### config.mk
export PLATFORM = asap7
export DESIGN_NAME = owl_burst_ctrl
export DESIGN_NICKNAME = d
export VERILOG_FILES = /design/src/rtl/owl_pkg.sv /design/src/rtl/crc16_byte.sv /design/src/rtl/owl_burst_ctrl.sv
export SDC_FILE = /design/constraint.sdc
export NUM_CORES = 1
export LEC_CHECK = 0
export BUFFER_PORTS_ARGS = -buffer_cell BUFx2_ASAP7_75t_R
export CAP_MARGIN = 10
export CORE_ASPECT_RATIO = 0.6
export CORE_MARGIN = 1.2
export CORE_UTILIZATION = 55
export CORNER = BC
export CTS_CLUSTER_SIZE = 14
export DETAILED_ROUTE_END_ITERATION = 8
export MAX_ROUTING_LAYER = M5
export PLACE_DENSITY = 0.8
export SETUP_SLACK_MARGIN = 10.0
export SYNTH_ARGS = -nofsm -noshare
export SYNTH_HDL_FRONTEND = slang
export SYNTH_SLANG_ARGS = --single-unit
### constraint.sdc
# times in ps, capacitances in fF
create_clock -name clk -period 420 [get_ports clk]
set_clock_uncertainty 10 [all_clocks]
set_input_delay 0 -clock clk [delete_from_list [all_inputs] [get_ports clk]]
set_output_delay 0 -clock clk [all_outputs]
set_load 2 [all_outputs]
### src/rtl/owl_pkg.sv
`default_nettype none
// ============================================================================
// Module      : owl_pkg
// Description : Shared types and constants for the one-wire burst controller.
// Revision    : 1.0 - initial release
// ============================================================================
package owl_pkg;

    typedef enum logic [3:0] {
        S_IDLE    = 4'd0,
        S_RX_CMD  = 4'd1,
        S_RX_ADDR = 4'd2,
        S_RX_LEN  = 4'd3,
        S_RX_DATA = 4'd4,
        S_RX_CRC0 = 4'd5,
        S_RX_CRC1 = 4'd6,
        S_RX_EOF  = 4'd7,
        S_TURN    = 4'd8,
        S_COMMIT  = 4'd9,
        S_TX_STAT = 4'd10,
        S_TX_RD   = 4'd11,
        S_TX_DATA = 4'd12,
        S_TX_CRC0 = 4'd13,
        S_TX_CRC1 = 4'd14,
        S_DONE    = 4'd15
    } state_t;

    localparam int ST_VALID   = 7;
    localparam int ST_OVF     = 6;
    localparam int ST_LEN     = 5;
    localparam int ST_CRC     = 2;
    localparam int ST_CMD     = 1;
    localparam int ST_BIT     = 0;

    localparam int CMD_WR_BIT = 7;

    localparam logic [15:0] CRC_INIT = 16'hFFFF;
    localparam logic [15:0] CRC_POLY = 16'hA001;

    // Reflected CRC-16 update, LSB of the byte first.
    function automatic logic [15:0] crc16_next(input logic [15:0] crc, input logic [7:0] din);
        logic [15:0] c;
        c = crc ^ {8'h00, din};
        for (int i = 0; i < 8; i++) begin
            c = c[0] ? ((c >> 1) ^ CRC_POLY) : (c >> 1);
        end
        return c;
    endfunction

endpackage
`default_nettype wire

### src/rtl/crc16_byte.sv
`default_nettype none
// ============================================================================
// Module      : crc16_byte
// Description : Byte-wide CRC-16/MODBUS accumulator with clear and enable.
// Revision    : 1.0 - initial release
// ============================================================================
module crc16_byte
    import owl_pkg::*;
(
    input  logic        clk,
    input  logic        rst,
    input  logic        clr,
    input  logic        en,
    input  logic [7:0]  din,
    output logic [15:0] crc
);

    logic [15:0] r_crc;
    logic [15:0] w_crc_next;

    always_comb w_crc_next = crc16_next(r_crc, din);

    always_ff @(posedge clk) begin
        if (rst || clr) begin
            r_crc <= CRC_INIT;
        end else if (en) begin
            r_crc <= w_crc_next;
        end
    end

    assign crc = r_crc;

endmodule
`default_nettype wire

### src/rtl/owl_burst_ctrl.sv
`default_nettype none
// ============================================================================
// Module      : owl_burst_ctrl
// Description : Frame-level one-wire slave: CRC-checked burst SFR access.
// Revision    : 1.0 - initial release
// ============================================================================
module owl_burst_ctrl
    import owl_pkg::*;
#(
    parameter int ADDR_W    = 6,
    parameter int MAX_BURST = 8,
    parameter int TO_CYCLES = 4095,
    parameter int TA_CYCLES = 64,
    parameter int ERR_RESP  = 0
)(
    input  logic              clk,
    input  logic              rst,
    input  logic              rx_sof,
    input  logic              rx_vld,
    input  logic [7:0]        rx_data,
    input  logic              rx_eof,
    input  logic              rx_bit_err,
    output logic              tx_vld,
    output logic [7:0]        tx_data,
    input  logic              tx_rdy,
    input  logic              tx_idle,
    output logic [ADDR_W-1:0] sfr_addr,
    output logic [7:0]        sfr_wdata,
    output logic              sfr_wr,
    output logic              sfr_rd,
    input  logic [7:0]        sfr_rdata,
    input  logic              sfr_ready,
    output logic              busy,
    output logic [7:0]        last_status
);

    localparam int c_cnt_max = (TO_CYCLES > TA_CYCLES) ? TO_CYCLES : TA_CYCLES;
    localparam int c_cnt_w   = $clog2(c_cnt_max + 1);
    localparam int c_idx_w   = (MAX_BURST > 1) ? $clog2(MAX_BURST) : 1;
    localparam logic [c_cnt_w-1:0] c_to_last = c_cnt_w'(TO_CYCLES - 1);
    localparam logic [c_cnt_w-1:0] c_ta_last = c_cnt_w'(TA_CYCLES - 1);
    localparam logic [7:0]         c_max_len = 8'(MAX_BURST - 1);

    state_t             r_state;
    logic [c_cnt_w-1:0] r_cnt;
    logic               r_is_wr;
    logic [ADDR_W-1:0]  r_addr;
    logic [7:0]         r_len;
    logic [7:0]         r_idx;
    logic [7:0]         r_buf [MAX_BURST];
    logic               r_ovf_err, r_len_err, r_crc_err, r_cmd_err, r_bit_err;
    logic [7:0]         r_rd_byte;
    logic               r_tx_vld;
    logic [7:0]         r_tx_data;
    logic [ADDR_W-1:0]  r_sfr_addr;
    logic [7:0]         r_sfr_wdata;
    logic               r_sfr_wr, r_sfr_rd;
    logic [7:0]         r_last_status;

    logic [15:0]        w_rx_crc, w_tx_crc;
    logic               w_rx_crc_en, w_tx_crc_en, w_tx_hs, w_buf_we;
    logic [7:0]         w_status;
    logic               w_err, w_last, w_good_read;
    logic [ADDR_W-1:0]  w_cur_addr;

    assign w_rx_crc_en = rx_vld && (r_state inside {S_RX_CMD, S_RX_ADDR, S_RX_LEN,
                                                    S_RX_DATA, S_RX_CRC0, S_RX_CRC1});
    assign w_tx_hs     = r_tx_vld && tx_rdy;
    assign w_tx_crc_en = w_tx_hs && (r_state inside {S_TX_STAT, S_TX_DATA});
    assign w_buf_we    = (r_state == S_RX_DATA) && rx_vld && !rx_eof && !r_len_err;
    assign w_status    = {1'b1, r_ovf_err, r_len_err, 2'b00, r_crc_err, r_cmd_err, r_bit_err};
    assign w_err       = |w_status[ST_OVF:ST_BIT];
    assign w_last      = (r_idx == r_len);
    assign w_cur_addr  = r_addr + r_idx[ADDR_W-1:0];
    assign w_good_read = !r_is_wr && (r_last_status[ST_OVF:ST_BIT] == 7'd0);

    crc16_byte u_rx_crc (
        .clk (clk), .rst (rst), .clr (r_state == S_IDLE),
        .en  (w_rx_crc_en), .din (rx_data), .crc (w_rx_crc)
    );

    crc16_byte u_tx_crc (
        .clk (clk), .rst (rst), .clr (r_state == S_TURN),
        .en  (w_tx_crc_en), .din (r_tx_data), .crc (w_tx_crc)
    );

    // Write buffer has no reset: it is only read after a complete, checked frame.
    always_ff @(posedge clk) begin
        if (w_buf_we) begin
            r_buf[r_idx[c_idx_w-1:0]] <= rx_data;
        end
    end

    always_ff @(posedge clk) begin
        if (rst) begin
            r_state       <= S_IDLE;
            r_cnt         <= '0;
            r_is_wr       <= 1'b0;
            r_addr        <= '0;
            r_len         <= '0;
            r_idx         <= '0;
            r_ovf_err     <= 1'b0;
            r_len_err     <= 1'b0;
            r_crc_err     <= 1'b0;
            r_cmd_err     <= 1'b0;
            r_bit_err     <= 1'b0;
            r_rd_byte     <= '0;
            r_tx_vld      <= 1'b0;
            r_tx_data     <= '0;
            r_sfr_addr    <= '0;
            r_sfr_wdata   <= '0;
            r_sfr_wr      <= 1'b0;
            r_sfr_rd      <= 1'b0;
            r_last_status <= '0;
        end else begin
            r_cnt <= r_cnt + 1'b1;
            if (rx_bit_err && (r_state != S_IDLE)) begin
                r_bit_err <= 1'b1;
            end
            case (r_state)
                S_IDLE: begin
                    if (rx_sof) begin
                        r_state   <= S_RX_CMD;
                        r_cnt     <= '0;
                        r_ovf_err <= 1'b0;
                        r_len_err <= 1'b0;
                        r_crc_err <= 1'b0;
                        r_cmd_err <= 1'b0;
                        r_bit_err <= 1'b0;
                    end
                end
                S_RX_CMD, S_RX_ADDR, S_RX_LEN, S_RX_DATA, S_RX_CRC0, S_RX_CRC1, S_RX_EOF: begin
                    if (rx_vld || rx_eof) begin
                        r_cnt <= '0;
                    end
                    if (rx_eof && (r_state != S_RX_EOF)) begin
                        // A frame that ends early is treated as a length error.
                        r_len_err <= 1'b1;
                        r_state   <= S_TURN;
                    end else if (rx_eof) begin
                        r_crc_err <= (w_rx_crc != 16'h0000);
                        r_state   <= S_TURN;
                    end else if (rx_vld) begin
                        case (r_state)
                            S_RX_CMD: begin
                                r_is_wr   <= rx_data[CMD_WR_BIT];
                                r_cmd_err <= |rx_data[CMD_WR_BIT-1:0];
                                r_state   <= S_RX_ADDR;
                            end
                            S_RX_ADDR: begin
                                r_addr  <= rx_data[ADDR_W-1:0];
                                r_state <= S_RX_LEN;
                            end
                            S_RX_LEN: begin
                                r_len <= rx_data;
                                r_idx <= '0;
                                if (rx_data > c_max_len) begin
                                    r_len_err <= 1'b1;
                                end
                                r_state <= r_is_wr ? S_RX_DATA : S_RX_CRC0;
                            end
                            S_RX_DATA: begin
                                if (w_last) begin
                                    r_state <= S_RX_CRC0;
                                end else begin
                                    r_idx <= r_idx + 8'd1;
                                end
                            end
                            S_RX_CRC0: r_state <= S_RX_CRC1;
                            S_RX_CRC1: r_state <= S_RX_EOF;
                            default:   r_len_err <= 1'b1;
                        endcase
                    end else if (r_cnt == c_to_last) begin
                        r_ovf_err <= 1'b1;
                        r_cnt     <= '0;
                        r_state   <= S_TURN;
                    end
                end
                S_TURN: begin
                    r_last_status <= w_status;
                    if (r_cnt == c_ta_last) begin
                        r_cnt <= '0;
                        r_idx <= '0;
                        if (w_err) begin
                            r_state <= (ERR_RESP != 0) ? S_TX_STAT : S_IDLE;
                        end else begin
                            r_state <= r_is_wr ? S_COMMIT : S_TX_STAT;
                        end
                    end
                end
                S_COMMIT: begin
                    if (!r_sfr_wr) begin
                        r_sfr_wr    <= 1'b1;
                        r_sfr_addr  <= w_cur_addr;
                        r_sfr_wdata <= r_buf[r_idx[c_idx_w-1:0]];
                    end else if (sfr_ready) begin
                        r_sfr_wr <= 1'b0;
                        if (w_last) begin
                            r_idx   <= '0;
                            r_state <= S_TX_STAT;
                        end else begin
                            r_idx <= r_idx + 8'd1;
                        end
                    end
                end
                S_TX_STAT: begin
                    if (!r_tx_vld) begin
                        r_tx_vld  <= 1'b1;
                        r_tx_data <= r_last_status;
                    end else if (tx_rdy) begin
                        r_tx_vld <= 1'b0;
                        r_state  <= w_good_read ? S_TX_RD : S_TX_CRC0;
                    end
                end
                S_TX_RD: begin
                    if (!r_sfr_rd) begin
                        r_sfr_rd   <= 1'b1;
                        r_sfr_addr <= w_cur_addr;
                    end else if (sfr_ready) begin
                        r_sfr_rd  <= 1'b0;
                        r_rd_byte <= sfr_rdata;
                        r_state   <= S_TX_DATA;
                    end
                end
                S_TX_DATA: begin
                    if (!r_tx_vld) begin
                        r_tx_vld  <= 1'b1;
                        r_tx_data <= r_rd_byte;
                    end else if (tx_rdy) begin
                        r_tx_vld <= 1'b0;
                        if (w_last) begin
                            r_state <= S_TX_CRC0;
                        end else begin
                            r_idx   <= r_idx + 8'd1;
                            r_state <= S_TX_RD;
                        end
                    end
                end
                S_TX_CRC0: begin
                    if (!r_tx_vld) begin
                        r_tx_vld  <= 1'b1;
                        r_tx_data <= w_tx_crc[7:0];
                    end else if (tx_rdy) begin
                        r_tx_vld <= 1'b0;
                        r_state  <= S_TX_CRC1;
                    end
                end
                S_TX_CRC1: begin
                    if (!r_tx_vld) begin
                        r_tx_vld  <= 1'b1;
                        r_tx_data <= w_tx_crc[15:8];
                    end else if (tx_rdy) begin
                        r_tx_vld <= 1'b0;
                        r_state  <= S_DONE;
                    end
                end
                S_DONE: begin
                    if (tx_idle) begin
                        r_state   <= S_IDLE;
                        r_ovf_err <= 1'b0;
                        r_len_err <= 1'b0;
                        r_crc_err <= 1'b0;
                        r_cmd_err <= 1'b0;
                        r_bit_err <= 1'b0;
                    end
                end
                default: r_state <= S_IDLE;
            endcase
        end
    end

    assign tx_vld      = r_tx_vld;
    assign tx_data     = r_tx_data;
    assign sfr_addr    = r_sfr_addr;
    assign sfr_wdata   = r_sfr_wdata;
    assign sfr_wr      = r_sfr_wr;
    assign sfr_rd      = r_sfr_rd;
    assign busy        = (r_state != S_IDLE);
    assign last_status = r_last_status;

endmodule
`default_nettype wire

**Word level (Yosys, flattened, before mapping)**

Memory sizes are Yosys's and may differ from the RTL's. A register that Yosys moved wholly into a read port is not among the register bits.
Cells that the tools add are included.

- Reduce and logical (&&, ||, !) cells: 43
- Add/subtract/negate cells: 3
- Eq/ne operators: 56
- $mul: 0
- Bitwise gates (word level): 21
- Div/mod/pow operators: 0
- $lt $le $gt $ge: 1
- Shift operators: 0
- Muxes and demuxes: 104

Operators with widths:

| cell | count |
|---|---|
| $mux W16 | 16 |
| $mux W8 | 14 |
| $mux W4 | 22 |
| $mux W12 | 7 |
| $pmux W8 S4 | 2 |
| $ne A2 B2 Y1 const B | 29 |
| $not A2 Y3 | 16 |
| $pmux W4 S10 | 1 |
| $pmux W12 S3 | 1 |
| $eq A4 B4 Y1 const B | 8 |
| $xor A16 B8 Y16 | 2 |
| $mux W1 | 27 |
| $reduce_and A5 Y1 | 5 |
| $pmux W4 S6 | 1 |
| $reduce_and A7 Y1 | 3 |
| $reduce_and A19 Y1 | 1 |
| $eq A4 B3 Y1 const B | 4 |
| $pmux W8 S2 | 1 |
| $reduce_bool A16 Y1 | 1 |
| $reduce_or A7 Y1 | 2 |
| $add A12 B1 Y12 const B | 1 |
| $eq A12 B12 Y1 const B | 1 |
| $eq A12 B6 Y1 const B | 1 |
| $mux W6 | 2 |
| other kinds (32) | 60 |

- Input port bits: 25
- ROM bits: 0
- RAM bits: 64
- Memories: 1
- Register bits: 107
- Bits in latches: 0

Memories:

| memory | words | bits a word | read ports | clocked after Yosys merged registers in | write ports | RTL line | source |
|---|---|---|---|---|---|---|---|
| r_buf | 8 | 8 | 1 | 1 | 1 | owl_burst_ctrl.sv:50 | `logic [7:0] r_buf [MAX_BURST];` |

**Longest topological paths before layout**

Gate-level depths: netlist of run 1.

- Depth in word-level cells: 17
- Depth in mapped cells: 14
- Gate-level depth less buffers: 11

**By module**

Synthesis of run 1 repeated with hierarchy kept, for this count alone.

- Cells, all modules: 1120
- Area, all modules: 140.901 um^2

By module, submodules not included:

| module | times used | seq. area each (um^2) | cells each | area an instance (um^2) |
|---|---|---|---|---|
| owl_burst_ctrl | 1 | 42.865 | 882 | 111.741 |
| crc16_byte | 2 | 4.666 | 119 | 14.580 |

**Worst setup path before layout of run 1**

No wires, ideal clock.

- Path type: register to register
- Start point: register r_idx[0]
- End point: register r_sfr_addr[5], in the netlist sfr_addr[5]
- Arrival: 300.4 ps
- Required time: 395.0 ps
- Slack: 94.6 ps
- Clock period less this slack: 325.4 ps
- Cell stages (with the launch flop): 15
- Path through: DFFHQNx1 BUFx2 BUFx2 BUFx2 NOR2x1 FAx1 INVx1 FAx1 INVx1 FAx1 FAx1 XNOR2x2 XNOR2x2 AO21x1 AND2x2

- Word-level cells in the longest chain between the ends: 3

Ends and longest elaborated chain:

| what | RTL line | source |
|---|---|---|
| start, declared | owl_burst_ctrl.sv:49 | `logic [7:0] r_idx;` |
| start signal, assigned | owl_burst_ctrl.sv:166 | `r_idx <= r_idx + 8'd1;` |
| start signal, assigned | owl_burst_ctrl.sv:202 | `r_idx <= r_idx + 8'd1;` |
| start signal, assigned | owl_burst_ctrl.sv:234 | `r_idx <= r_idx + 8'd1;` |
| $add A6 B6 Y6 (*) | owl_burst_ctrl.sv:74 | `assign w_cur_addr = r_addr + r_idx[ADDR_W-1:0];` |
| $mux W6, on equally long branches | owl_burst_ctrl.sv:216, owl_burst_ctrl.sv:192 |  |
| $pmux W6 S2 (*) | owl_burst_ctrl.sv:120 | `case (r_state)` |
| end signal, assigned | owl_burst_ctrl.sv:194 | `r_sfr_addr <= w_cur_addr;` |
| end signal, assigned | owl_burst_ctrl.sv:218 | `r_sfr_addr <= w_cur_addr;` |
| end, declared | owl_burst_ctrl.sv:55 | `logic [ADDR_W-1:0] r_sfr_addr;` |

Every way passes the cells marked *; elsewhere a longest branch is shown, timed or not. The select of a mux whose other input is x is not followed.
A chain may end at the register's enable or synchronous reset.

**Worst setup path after layout of run 1**

- Start point: register r_state[1]
- End point: memory r_buf[6][7]

- Word-level cells in the longest chain between the ends: 6

Ends and longest elaborated chain:

| what | RTL line | source |
|---|---|---|
| start, declared | owl_burst_ctrl.sv:44 | `state_t r_state;` |
| start signal, assigned | owl_burst_ctrl.sv:160 | `r_state <= r_is_wr ? S_RX_DATA : S_RX_CRC0;` |
| start signal, assigned | owl_burst_ctrl.sv:185 | `r_state <= (ERR_RESP != 0) ? S_TX_STAT : S_IDLE;` |
| start signal, assigned | owl_burst_ctrl.sv:187 | `r_state <= r_is_wr ? S_COMMIT : S_TX_STAT;` |
| $eq A4 B3 Y1 | owl_burst_ctrl.sv:70 | `assign w_buf_we = (r_state == S_RX_DATA) && rx_vld && !rx_eof && !r_len_err;` |
| $logic_and A1 B1 Y1 (3 in a row) | owl_burst_ctrl.sv:70 |  |
| $mux W1 | owl_burst_ctrl.sv:89 | `if (w_buf_we) begin` |
| $mux W1 (not written as such) | owl_burst_ctrl.sv:90 | `r_buf[r_idx[c_idx_w-1:0]] <= rx_data;` |
| end, declared | owl_burst_ctrl.sv:50 |  |

Every way passes these cells.

==> results of run 1 <==
-- path summary, 6_finish.rpt --
kind	slack, ps	cells past startpoint	end
worst max-delay path	89	7	r_buf[6][7]
worst min register to register	31	1	sfr_wdata[4]
worst max register to register	89	7	r_buf[6][7]
worst min-delay path	4	6	tx_vld
-- state kept, by name, summed over array words and instances, names as in the netlist, 4 cells and up --
name / flops
sfr_wdata: 8
r_len: 8
r_rd_byte: 8
u_tx_crc.crc: 16
tx_data: 8
r_idx: 8
last_status: 6
u_rx_crc.crc: 16
r_addr: 6
sfr_addr: 6
r_state: 4
r_buf: 64
r_cnt: 12
-- power by group through the flow --
stage / clock network [mW] / logic (mW) / registers [mW]
floorplan: 0 / 0.681 / 0.841
finish: 0.640 / 0.771 / 0.846
detailed placement: 0 / 0.732 / 0.866
global route: 0.662 / 0.801 / 0.849
global placement: 0 / 0.728 / 0.866
CTS: 0.642 / 0.765 / 0.845
-- layout by cell type (no fill, tap or decap), types with 3 or more instances in the layout --
cell type  instances
BUFx3              9
OA22x2            15
AND5x1             6
FAx1               4
XNOR2x2           59
AO21x1            59
BUFx2            169
AOI21x1            7
OR5x1              7
OA222x2            9
OR2x2             21
OR4x1             15
AND3x1            26
OA21x2            74
OR3x1             35
DFFHQNx1         179
INVx1             69
OAI21x1            3
BUFx24             3
AO221x1            9
BUFx10            16
AND2x2            45
AOI211x1           7
NOR2x1            11
NAND2x1          186
XOR2x2             5
OAI22x1            6
BUFx12             3
OA211x2           62
AND4x1            17
-- final cells by class --
type,instances,area [um^2]
well taps,88,2.57
flip-flops and latches,179,52.2
inverters,70,3.08
fillers,1168,88.1
clock buffers,24,5.50
tie cells,2,0.0875
multi-input cells,702,74.5
repair buffers,178,13.1
clock inverters,6,0.787
-- stage by stage --
step	utilization, %	cells	hold slack (ps)
final	63.3	1249	4.42
after global routing	63.3	1249	3.64
after CTS	63.3	1249	3.18
after detailed placement	57.2	1106	12.7
after global placement	57.2	1106	12.7
after floorplan	-	1029	-3.56
-- metal layers --
layer	vias to the layer above	routed length, um	track usage (%)
M6	0	0	-
M4	54	419	3.67
M3	763	1120	16.4
M5	0	48	2.03
M2	5290	1270	29.8
M1	3763	-	-
M7	-	0	-
-- worst register-to-register path, stage by stage (launching register included) --
cell and delay, ps:
DFFHQNx1 79, INVx1 44, OR3x1 33, OR3x1 38, OR3x1 62, NAND2x1 27, OA21x2 18, BUFx2 13
-- kinds of logic (layout without fill, tap and decap cells) --
group                      after synthesis  in the layout  synth area share (%)
other                                    1              2                0.0323
buffers and inverters                  146            278                  6.40
AOI/OAI and AO/OA                      259            259                  21.8
adders and majority gates                4              4                 0.603
xor gates and xnor gates                64             64                  7.58
and+or+nand+nor                        375            375                  25.1
DFF                                    179            179                  38.6
-- timing repair --
item                                   4_1_cts  5_1_grt
setup buffers                                0        0
hold buffers                               113        0
endpoints found under the hold margin      122        0
==> flow_summary_export.csv, run 1 <==
group,metric,value,unit
logic_synthesis,netlist_instances,1028,
drt,wire_per_inst,2.29,um
sta,max_freq,3.02,GHz
power_and_ir_drop,clock_power_share,28.3,%
logic_synthesis,yosys_warnings,1,
clocking,clkLatencyLatePin,65,ps
hold_path,min_path_type,"in -> reg",
global_route,track_usage,13.7,%
clocking,cts_buffer_depth,2,
floorplan,num_rows,44,
floorplan,die_area,330,um^2
placement,dp_slack,99.7,ps
logic_synthesis,ys_types,37,
critical_path,crit_fanout,18,
job,max_cap_violations,0,
power_and_ir_drop,pwr-share-seq,37.5,%
layout,final_nets,1179,
floorplan,io_pins,59,
critical_path,cp.buffers_inverters,2,
power_and_ir_drop,switching_power,0.704,mW
clocking,clk_pin_slew,15,ps
critical_path,crit_start,"r_state[1]",
layout,syn_to_final_growth,12.1,%
power_and_ir_drop,p_leak,104,nW
placement,place_area,137,um^2
sta,hold_violations,0,
sta,rsz0062_at_grt,"false",
clocking,cts_root_buf,"BUFx4",
power_and_ir_drop,power.density,14900,mW/mm^2
power_and_ir_drop,netSwitchingFraction,31.2,%
critical_path,worst_path_max_delay_cell,"DFFHQNx1",
logic_synthesis,yosys-top-cells-count,"NAND2x1 (186), DFFHQNx1 (179), OA21x2 (74), BUFx2 (73), INVx1 (69)",
drt,firstDrtPassIters,5,
critical_path,critical_path.top_delay_family,"simple AND/OR/NAND/NOR gates",
sta,min_period,331,ps
logic_synthesis,synth_top_area_share,38.6,%
placement,hpwlAfterDp,1.92,mm
logic_synthesis,syn_area_per_cell,0.132,um^2
clocking,cts.sinks,179,
clocking,cts-resized-gates,0,
layout,drive_above_1_share,43.5,%
global_route,grt_pass1_vias,8464,
critical_path,arrival,378,ps
logic_synthesis,yosys.area.top_type,"DFFHQNx1",
global_route,grt_max_degree,52,
critical_path,endpoint_kind,"flip-flop",
critical_path,crit_type,"reg -> reg",
hold_path,hp-start,"tx_rdy",
drt,via_count,9870,
drt,drt_iter0_drc,288,
sta,slew_violations,0,
placement,place_congestion,0.662,
floorplan,die_h,14.6,um
logic_synthesis,ys.flop_type,"DFFHQNx1",
drt,vias_per_cell,7.90,
critical_path,cp_slowest_stage_delay,79,ps
clocking,cts_max_level,4,
sta,worst_slack,89.3,ps
power_and_ir_drop,combPwrFrac,34.2,%
placement,portBuffers,56,
logic_synthesis,synth-seq-cells,179,
logic_synthesis,ys_seq_area_share,38.6,%
critical_path,cpMostUsedCell,"OR3x1",
run_status,outcome,"completed",
critical_path,path_cells,"INVx1 > OR3x1 > OR3x1 > OR3x1 > NAND2x1 > OA21x2 > BUFx2",
logic_synthesis,async_reset_ff_share,0,%
critical_path,worstReg2RegStart,"r_state[1]",
power_and_ir_drop,ir_worst_vdd,7.46,mV
sta,worst_pin_slew,138,ps
floorplan,start_util,56.4,%
global_route,grt_overflow,0,
floorplan,core_area,240,um^2
floorplan,fp.dieW,22.7,um
logic_synthesis,yosysMostFrequentCell,"NAND2x1",
logic_synthesis,synth_area_leaders,"DFFHQNx1 (39%), NAND2x1 (12%), XNOR2x2 (7.0%)",
layout,fin_area,152,um^2
power_and_ir_drop,power.internal,1.55,mW
layout,num_antenna_cells,0,
drt,drc_errors,0,
critical_path,required,467,ps
critical_path,start_kind,"flip-flop",
global_route,grt_pass1_wl,4.43,mm
drt,drt_wl_total,2.86,mm
sta,setup_viol,0,
drt,antenna_left,0,
clocking,cts_buffers,17,
logic_synthesis,syn_area,135,um^2
sta,maxSlewHeadroom,56.9,%
clocking,tritoncts,"done",
sta,post-route-period-util,78.7,%
power_and_ir_drop,p_total,2.26,mW
sta,setup_tns,0,ps
Note: power is estimated with default switching activity, not from simulation.
==> inputs of run 2 (changes only) <==
--- a/config.mk
+++ b/config.mk
@@ -5,6 +5,7 @@
 export SDC_FILE = /design/constraint.sdc
 export NUM_CORES = 1
 export LEC_CHECK = 0
+export ABC_AREA = 1
 export BUFFER_PORTS_ARGS = -buffer_cell BUFx2_ASAP7_75t_R
 export CAP_MARGIN = 10
 export CORE_ASPECT_RATIO = 0.6
==> constraint.sdc (replaced) <==
# times in ps, capacitances in fF
create_clock -name clk -period 327 [get_ports clk]
set_clock_uncertainty 10 [all_clocks]
set_input_delay 0 -clock clk [delete_from_list [all_inputs] [get_ports clk]]
set_output_delay 0 -clock clk [all_outputs]
set_load 2 [all_outputs]
==> run 2 against run 1 <==
  * Sequential share of layout area is 1.5 points lower
  * Sequential power is 15% higher
  * Count of clock-buffer cells in the layout is 4 lower
  * Core utilization is 0.47 points higher
  * Register-to-register slack worse by 69 ps
  * Largest cell class unchanged
  * Largest power group unchanged
  * Highest routed layer unchanged
==> flow_summary_export.csv, run 2 <==
group,metric,value,unit
critical_path,path_depth,8,
critical_path,crit_fanout,16,
clocking,clk_pin_slew,15,ps
layout,final_nets,1283,
sta,maxSlewHeadroom,59.5,%
placement,place_area,144,um^2
layout,seqCellArea,52.2,um^2
placement,place_congestion,0.655,
critical_path,cp.buffers_inverters,2,
critical_path,r2r_end,"r_buf[1][1]",
floorplan,start_util,56.0,%
floorplan,die_h,14.7,um
logic_synthesis,yosys.area.top_type,"DFFHQNx1",
sta,worst_pin_slew,130,ps
layout,final_common_cell,"DFFHQNx1",
logic_synthesis,syn_area_per_cell,0.127,um^2
logic_synthesis,synth-seq-cells,179,
global_route,track_usage,14.0,%
drt,m2_length,1.28,mm
layout,largest_register_ffs,64,
sta,max_freq,3.26,GHz
drt,dr.max_layer_used,"M5",
sta,setup_viol,0,
placement,portBuffers,56,
global_route,grt_max_degree,37,
sta,min_period,307,ps
layout,num_antenna_cells,0,
logic_synthesis,syn_area,140,um^2
layout,drive_above_1_share,32.4,%
floorplan,num_rows,45,
logic_synthesis,synth_top_area_share,37.4,%
drt,vias_per_cell,7.44,
critical_path,arrival,357,ps
hold_path,min_path_type,"in -> reg",
drt,wl_m4,428,um
layout,final_cell_mix,"DFFHQNx1 (179), BUFx2 (171), AO21x1 (162)",
job,max_cap_violations,0,
clocking,tritoncts,"done",
critical_path,reg2reg_slack,20,ps
sta,slew_violations,0,
critical_path,crit_start,"r_state[0]",
run_status,outcome,"completed",
global_route,grt_pass1_vias,8965,
drt,drc_errors,0,
floorplan,io_pins,59,
placement,hpwlAfterDp,2.07,mm
power_and_ir_drop,power.density,16300,mW/mm^2
logic_synthesis,netlist_instances,1100,
layout,fin_area,159,um^2
global_route,grt_overflow,0,
drt,via_count,10096,
floorplan,core_area,249,um^2
clocking,cts_setup_buffers,0,
logic_synthesis,yosys_warnings,1,
clocking,cts_buffer_depth,2,
drt,firstDrtPassIters,4,
critical_path,worstReg2RegStart,"r_state[0]",
clocking,cts_max_level,4,
logic_synthesis,async_reset_ff_share,0,%
critical_path,endpoint_kind,"flip-flop",
layout,final.fill_count,1213,
clocking,cts.sinks,179,
critical_path,critical_path.top_delay_family,"simple AND/OR/NAND/NOR gates",
layout,multi_input_area,76.8,um^2
sta,rsz0062_at_grt,"false",
hold_path,hp-start,"rx_data[7]",
drt,antenna_left,0,
logic_synthesis,yosys-top-cells-count,"DFFHQNx1 (179), AO21x1 (162), INVx1 (139), NOR2x1 (115), NAND2x1 (104)",
critical_path,ff2ff_path_depth,8,
clocking,cts_buffers,17,
drt,drt_wl_total,2.99,mm
critical_path,crit_type,"reg -> reg",
drt,wire_per_inst,2.20,um
drt,m3_length,1.21,mm
critical_path,crit_end,"r_buf[1][1]",
critical_path,required,377,ps
logic_synthesis,yosysMostFrequentCell,"DFFHQNx1",
power_and_ir_drop,p_leak,105,nW
logic_synthesis,ys.flop_type,"DFFHQNx1",
global_route,grt_pass1_wl,4.66,mm
clocking,cts-resized-gates,0,
critical_path,worst_path_max_delay_cell,"AND3x1",
drt,drt_iter0_drc,242,
sta,hold_violations,0,
logic_synthesis,ys_types,40,
logic_synthesis,ys_seq_area_share,37.4,%
floorplan,die_area,339,um^2
clocking,cts_root_buf,"BUFx4",
layout,syn_to_final_growth,13.8,%
clocking,clkLatencyLatePin,65,ps
logic_synthesis,synth_area_leaders,"DFFHQNx1 (37%), AO21x1 (10%), NOR2x1 (7.2%)",
sta,post-route-period-util,93.9,%
power_and_ir_drop,ir_worst_vdd,7.25,mV
critical_path,start_kind,"flip-flop",
sta,setup_tns,0,ps
floorplan,fp.dieW,23.0,um
critical_path,path_cells,"AND2x2 > INVx1 > NOR2x1 > AND3x1 > AND3x1 > NOR2x1 > AO21x1 > BUFx2",
critical_path,cp_slowest_stage_delay,66,ps
## run 2: cell types whose count changed in the layout (fill, tap and decap cells not counted), sizes merged, moves of 22 or more
| cell | change |
|---|---|
| AND2 | -26 |
| AO21 | +103 |
| AOI21 | +22 |
| INV | +78 |
| NAND2 | -80 |
| NOR2 | +110 |
| OA211 | -32 |
| OAI21 | +34 |
| OR3 | -34 |
| XNOR2 | -44 |
| XOR2 | +50 |
## run 2: kinds of logic after synthesis
group | after synthesis | share of synthesized area, %
AOI/OAI and AO/OA | 343 | 26.0
and+or+nand+nor | 305 | 20.4
buffers and inverters | 198 | 7.60
DFF | 179 | 37.4
xor gates and xnor gates | 70 | 8.04
adders and majority gates | 4 | 0.585
other | 1 | 0.0313
## run 2: timing repair
item	in CTS	in global routing
hold buffers	115	0
endpoints found under the setup margin	0	0
endpoints found under the hold margin	147	0
## run 2: where the power goes
part / total, mW / switching, mW / internal, mW
logic: 0.836 / 0.484 / 0.352
clock network: 0.785 / 0.364 / 0.421
registers: 0.977 / 0.0561 / 0.920
total: 2.60 / 0.904 / 1.69
## run 2: through the flow
| stage | setup WS (ps) | util (%) | hold slack (ps) | power, mW | std cells |
|---|---|---|---|---|---|
| after floorplan | 24.7 | - | -6.42 | 1.69 | 1101 |
| after global placement | 39.1 | 57.7 | 7.62 | 1.79 | 1210 |
| after detailed placement | 34.7 | 57.7 | 7.64 | 1.79 | 1210 |
| after CTS | 26.1 | 63.7 | 1.62 | 2.59 | 1357 |
| after global routing | 12.3 | 63.7 | 2.84 | 2.66 | 1357 |
| final | 20.0 | 63.7 | 3.63 | 2.60 | 1357 |
## run 2: worst min path at each step
| stage | to | cells after the start |
|---|---|---|
| floorplan | r_buf[0][6] | 1 |
| global placement | r_rd_byte[7] | 2 |
| detailed placement | r_rd_byte[7] | 2 |
| CTS | r_rd_byte[6] | 7 |
| global route | r_buf[1][7] | 6 |
| finish | r_buf[1][7] | 6 |
## run 2: worst register-to-register path: cells and delay by family, from the launching register on
kind	cells	stage delay [ps]
compound gates	1	19
simple gates	5	181
buf+inv	2	38
flops	1	55
## run 2: area by class of cell
class	count	area share (%)
Clock buffer	20	2.82
Clock inverter	12	1.33
Inverter	145	4.09
Multi-Input combinational cell	722	48.3
Sequential cell	179	32.8
Tap cell	90	1.65
Tie cell	2	0.0550
Timing Repair Buffer	187	8.87
## run 2: per-layer routing
metal | GRT usage, % | up-vias
M1 | - | 3911
M2 | 29.4 | 5406
M3 | 17.7 | 705
M4 | 3.70 | 74
M5 | 2.06 | 0
M6 | - | 0
M7 | - | -
==> inputs of run 3 (changes only) <==
--- a/config.mk
+++ b/config.mk
@@ -5,7 +5,6 @@
 export SDC_FILE = /design/constraint.sdc
 export NUM_CORES = 1
 export LEC_CHECK = 0
-export ABC_AREA = 1
 export BUFFER_PORTS_ARGS = -buffer_cell BUFx2_ASAP7_75t_R
 export CAP_MARGIN = 10
 export CORE_ASPECT_RATIO = 0.6
==> run 3 against run 2 <==
  * Cell area is 3.4% lower
  * Core utilization is 0.22 points higher
  * Sequential share of layout area is 1.2 points higher
  * Sequential cell count stayed put
  * Routed wire length is 1.3% lower
  * Fmax is 4.7% higher
  * Critical path depth is 1 lower
  * Non-clock buffer count is 5 higher
  * Register-to-register slack better by 14 ps
  * Global-route usage is 0.20 points higher
  * Critical endpoint is now r_buf[6][5]
  * Largest cell class unchanged
==> flow_summary_export.csv, run 3 (same netlist as run 1, synthesis figures left out) <==
group,metric,value,unit
critical_path,critical_path.top_delay_family,"simple AND/OR/NAND/NOR gates",
sta,post-route-period-util,89.7,%
sta,slew_violations,0,
global_route,m4_usage,5.32,%
global_route,grt_overflow,0,
critical_path,ff2ff_path_depth,7,
placement,dp.cells,1120,
floorplan,num_rows,44,
clocking,clk_pin_slew,14,ps
drt,antenna_left,0,
critical_path,path_depth,7,
drt,firstDrtPassIters,4,
placement,dp_slack,37.5,ps
critical_path,cp_slowest_stage_delay,63,ps
critical_path,path_cells,"INVx1 > OR3x1 > OR3x1 > OR3x1 > NAND2x1 > OA21x2 > BUFx2",
power_and_ir_drop,ir_worst_vdd,6.77,mV
drt,drc_errors,0,
layout,num_antenna_cells,0,
power_and_ir_drop,p_total,2.91,mW
critical_path,start_kind,"flip-flop",
layout,final_common_cell,"NAND2x1",
clocking,cts_root_buf,"BUFx4",
clocking,tritoncts,"done",
hold_path,hp-start,"sfr_rdata[6]",
critical_path,crit_start,"r_state[1]",
global_route,grt_pass1_vias,8623,
placement,place_congestion,0.683,
layout,fin_util,64.0,%
sta,maxSlewHeadroom,64.5,%
global_route,grt_max_degree,30,
drt,wire_per_inst,2.33,um
power_and_ir_drop,power.density,19000,mW/mm^2
layout,largest_register_ffs,64,
drt,drt_iter0_drc,282,
global_route,track_usage,14.2,%
sta,worst_pin_slew,114,ps
clocking,cts_setup_buffers,0,
hold_path,min_path_type,"in -> reg",
floorplan,die_h,14.6,um
critical_path,crit_end,"r_buf[6][5]",
layout,drive_above_1_share,44.3,%
critical_path,crit_type,"reg -> reg",
sta,min_period,293,ps
sta,worst_slack,33.7,ps
critical_path,required,374,ps
sta,max_freq,3.41,GHz
layout,fin_area,153,um^2
clocking,cts_max_level,4,
layout,final_cells,1265,
sta,hold_violations,0,
floorplan,io_pins,59,
critical_path,crit_fanout,16,
global_route,gr-usage-m3,16.8,%
placement,hpwlAfterDp,1.99,mm
sta,setup_tns,0,ps
clocking,cts_buffers,17,
power_and_ir_drop,p_leak,106,nW
floorplan,start_util,56.4,%
global_route,busiest_layer,"M2",
sta,hold_slack,4.57,ps
placement,portBuffers,56,
floorplan,fp.dieW,22.7,um
clocking,cts.sinks,179,
layout,final_cell_mix,"NAND2x1 (186), DFFHQNx1 (179), BUFx2 (169)",
layout,syn_to_final_growth,13.4,%
critical_path,worst_path_max_delay_cell,"OR3x1",
critical_path,reg2reg_slack,34,ps
floorplan,die_area,330,um^2
global_route,use_m2,29.8,%
critical_path,cpMostUsedCell,"OR3x1",
critical_path,worstReg2RegStart,"r_state[1]",
sta,setup_viol,0,
run_status,outcome,"completed",
sta,rsz0062_at_grt,"false",
job,max_cap_violations,0,
critical_path,cp.buffers_inverters,2,
global_route,grt_pass1_wl,4.53,mm
floorplan,core_area,240,um^2
drt,via_count,9865,
critical_path,r2r_end,"r_buf[6][5]",
placement,place_area,139,um^2
layout,final_nets,1193,
critical_path,endpoint_kind,"flip-flop",
drt,vias_per_cell,7.80,
critical_path,arrival,341,ps
clocking,cts_buffer_depth,2,
drt,drt_wl_total,2.95,mm
clocking,clkLatencyLatePin,66,ps
[run 3: cell types whose count changed in the layout (fill, tap and decap cells not counted), moves of 32 or more]
cell and change:
XNOR2x2 +44, XOR2x2 -50, OA211x2 +32, INVx1 -70, NAND2x1 +82, OR3x1 +33, AO21x1 -103, NOR2x1 -104
OAI21x1 -34
[run 3: final cells by class]
class	instances	area, um^2
clock buffer	21	4.71
sequential	179	52.2
tap	88	2.57
tie	2	0.0875
multi-input combinational	702	74.5
timing repair buffer	192	14.4
clock inverter	11	1.90
fill	1123	86.5
inverter	70	3.08
[run 3: how the worst min path moves through the flow]
stage	to	cells after the start
2_1_floorplan	r_ovf_err	2
3_3_place_gp	r_rd_byte[2]	2
3_5_place_dp	r_rd_byte[1]	2
4_1_cts	r_rd_byte[2]	7
5_1_grt	r_rd_byte[7]	7
6_report	r_rd_byte[6]	7
[run 3: per-layer routing]
metal / vias up / wire length [um] / part of all wire, %
M7: - / 0 / 0
M6: 0 / 0 / 0
M5: 0 / 51 / 1.7
M4: 62 / 477 / 16
M3: 781 / 1170 / 40
M2: 5228 / 1250 / 42
M1: 3794 / - / -
[run 3: what timing repair did]
item / CTS / global route
resized for setup: 0 / 0
hold buffers: 113 / 0
hold endpoints to repair: 130 / 0
[run 3: power by group]
group	switching (mW)	total [mW]	internal, mW
registers	0.0975	1.08	0.986
clock network	0.363	0.805	0.442
logic	0.486	1.02	0.534
total	0.947	2.91	1.96
[run 3: worst min-delay path: stages]
cell and delay, ps:
BUFx2 10, BUFx2 12, BUFx2 12, BUFx2 12
BUFx2 12, OA211x2 21, BUFx2 13
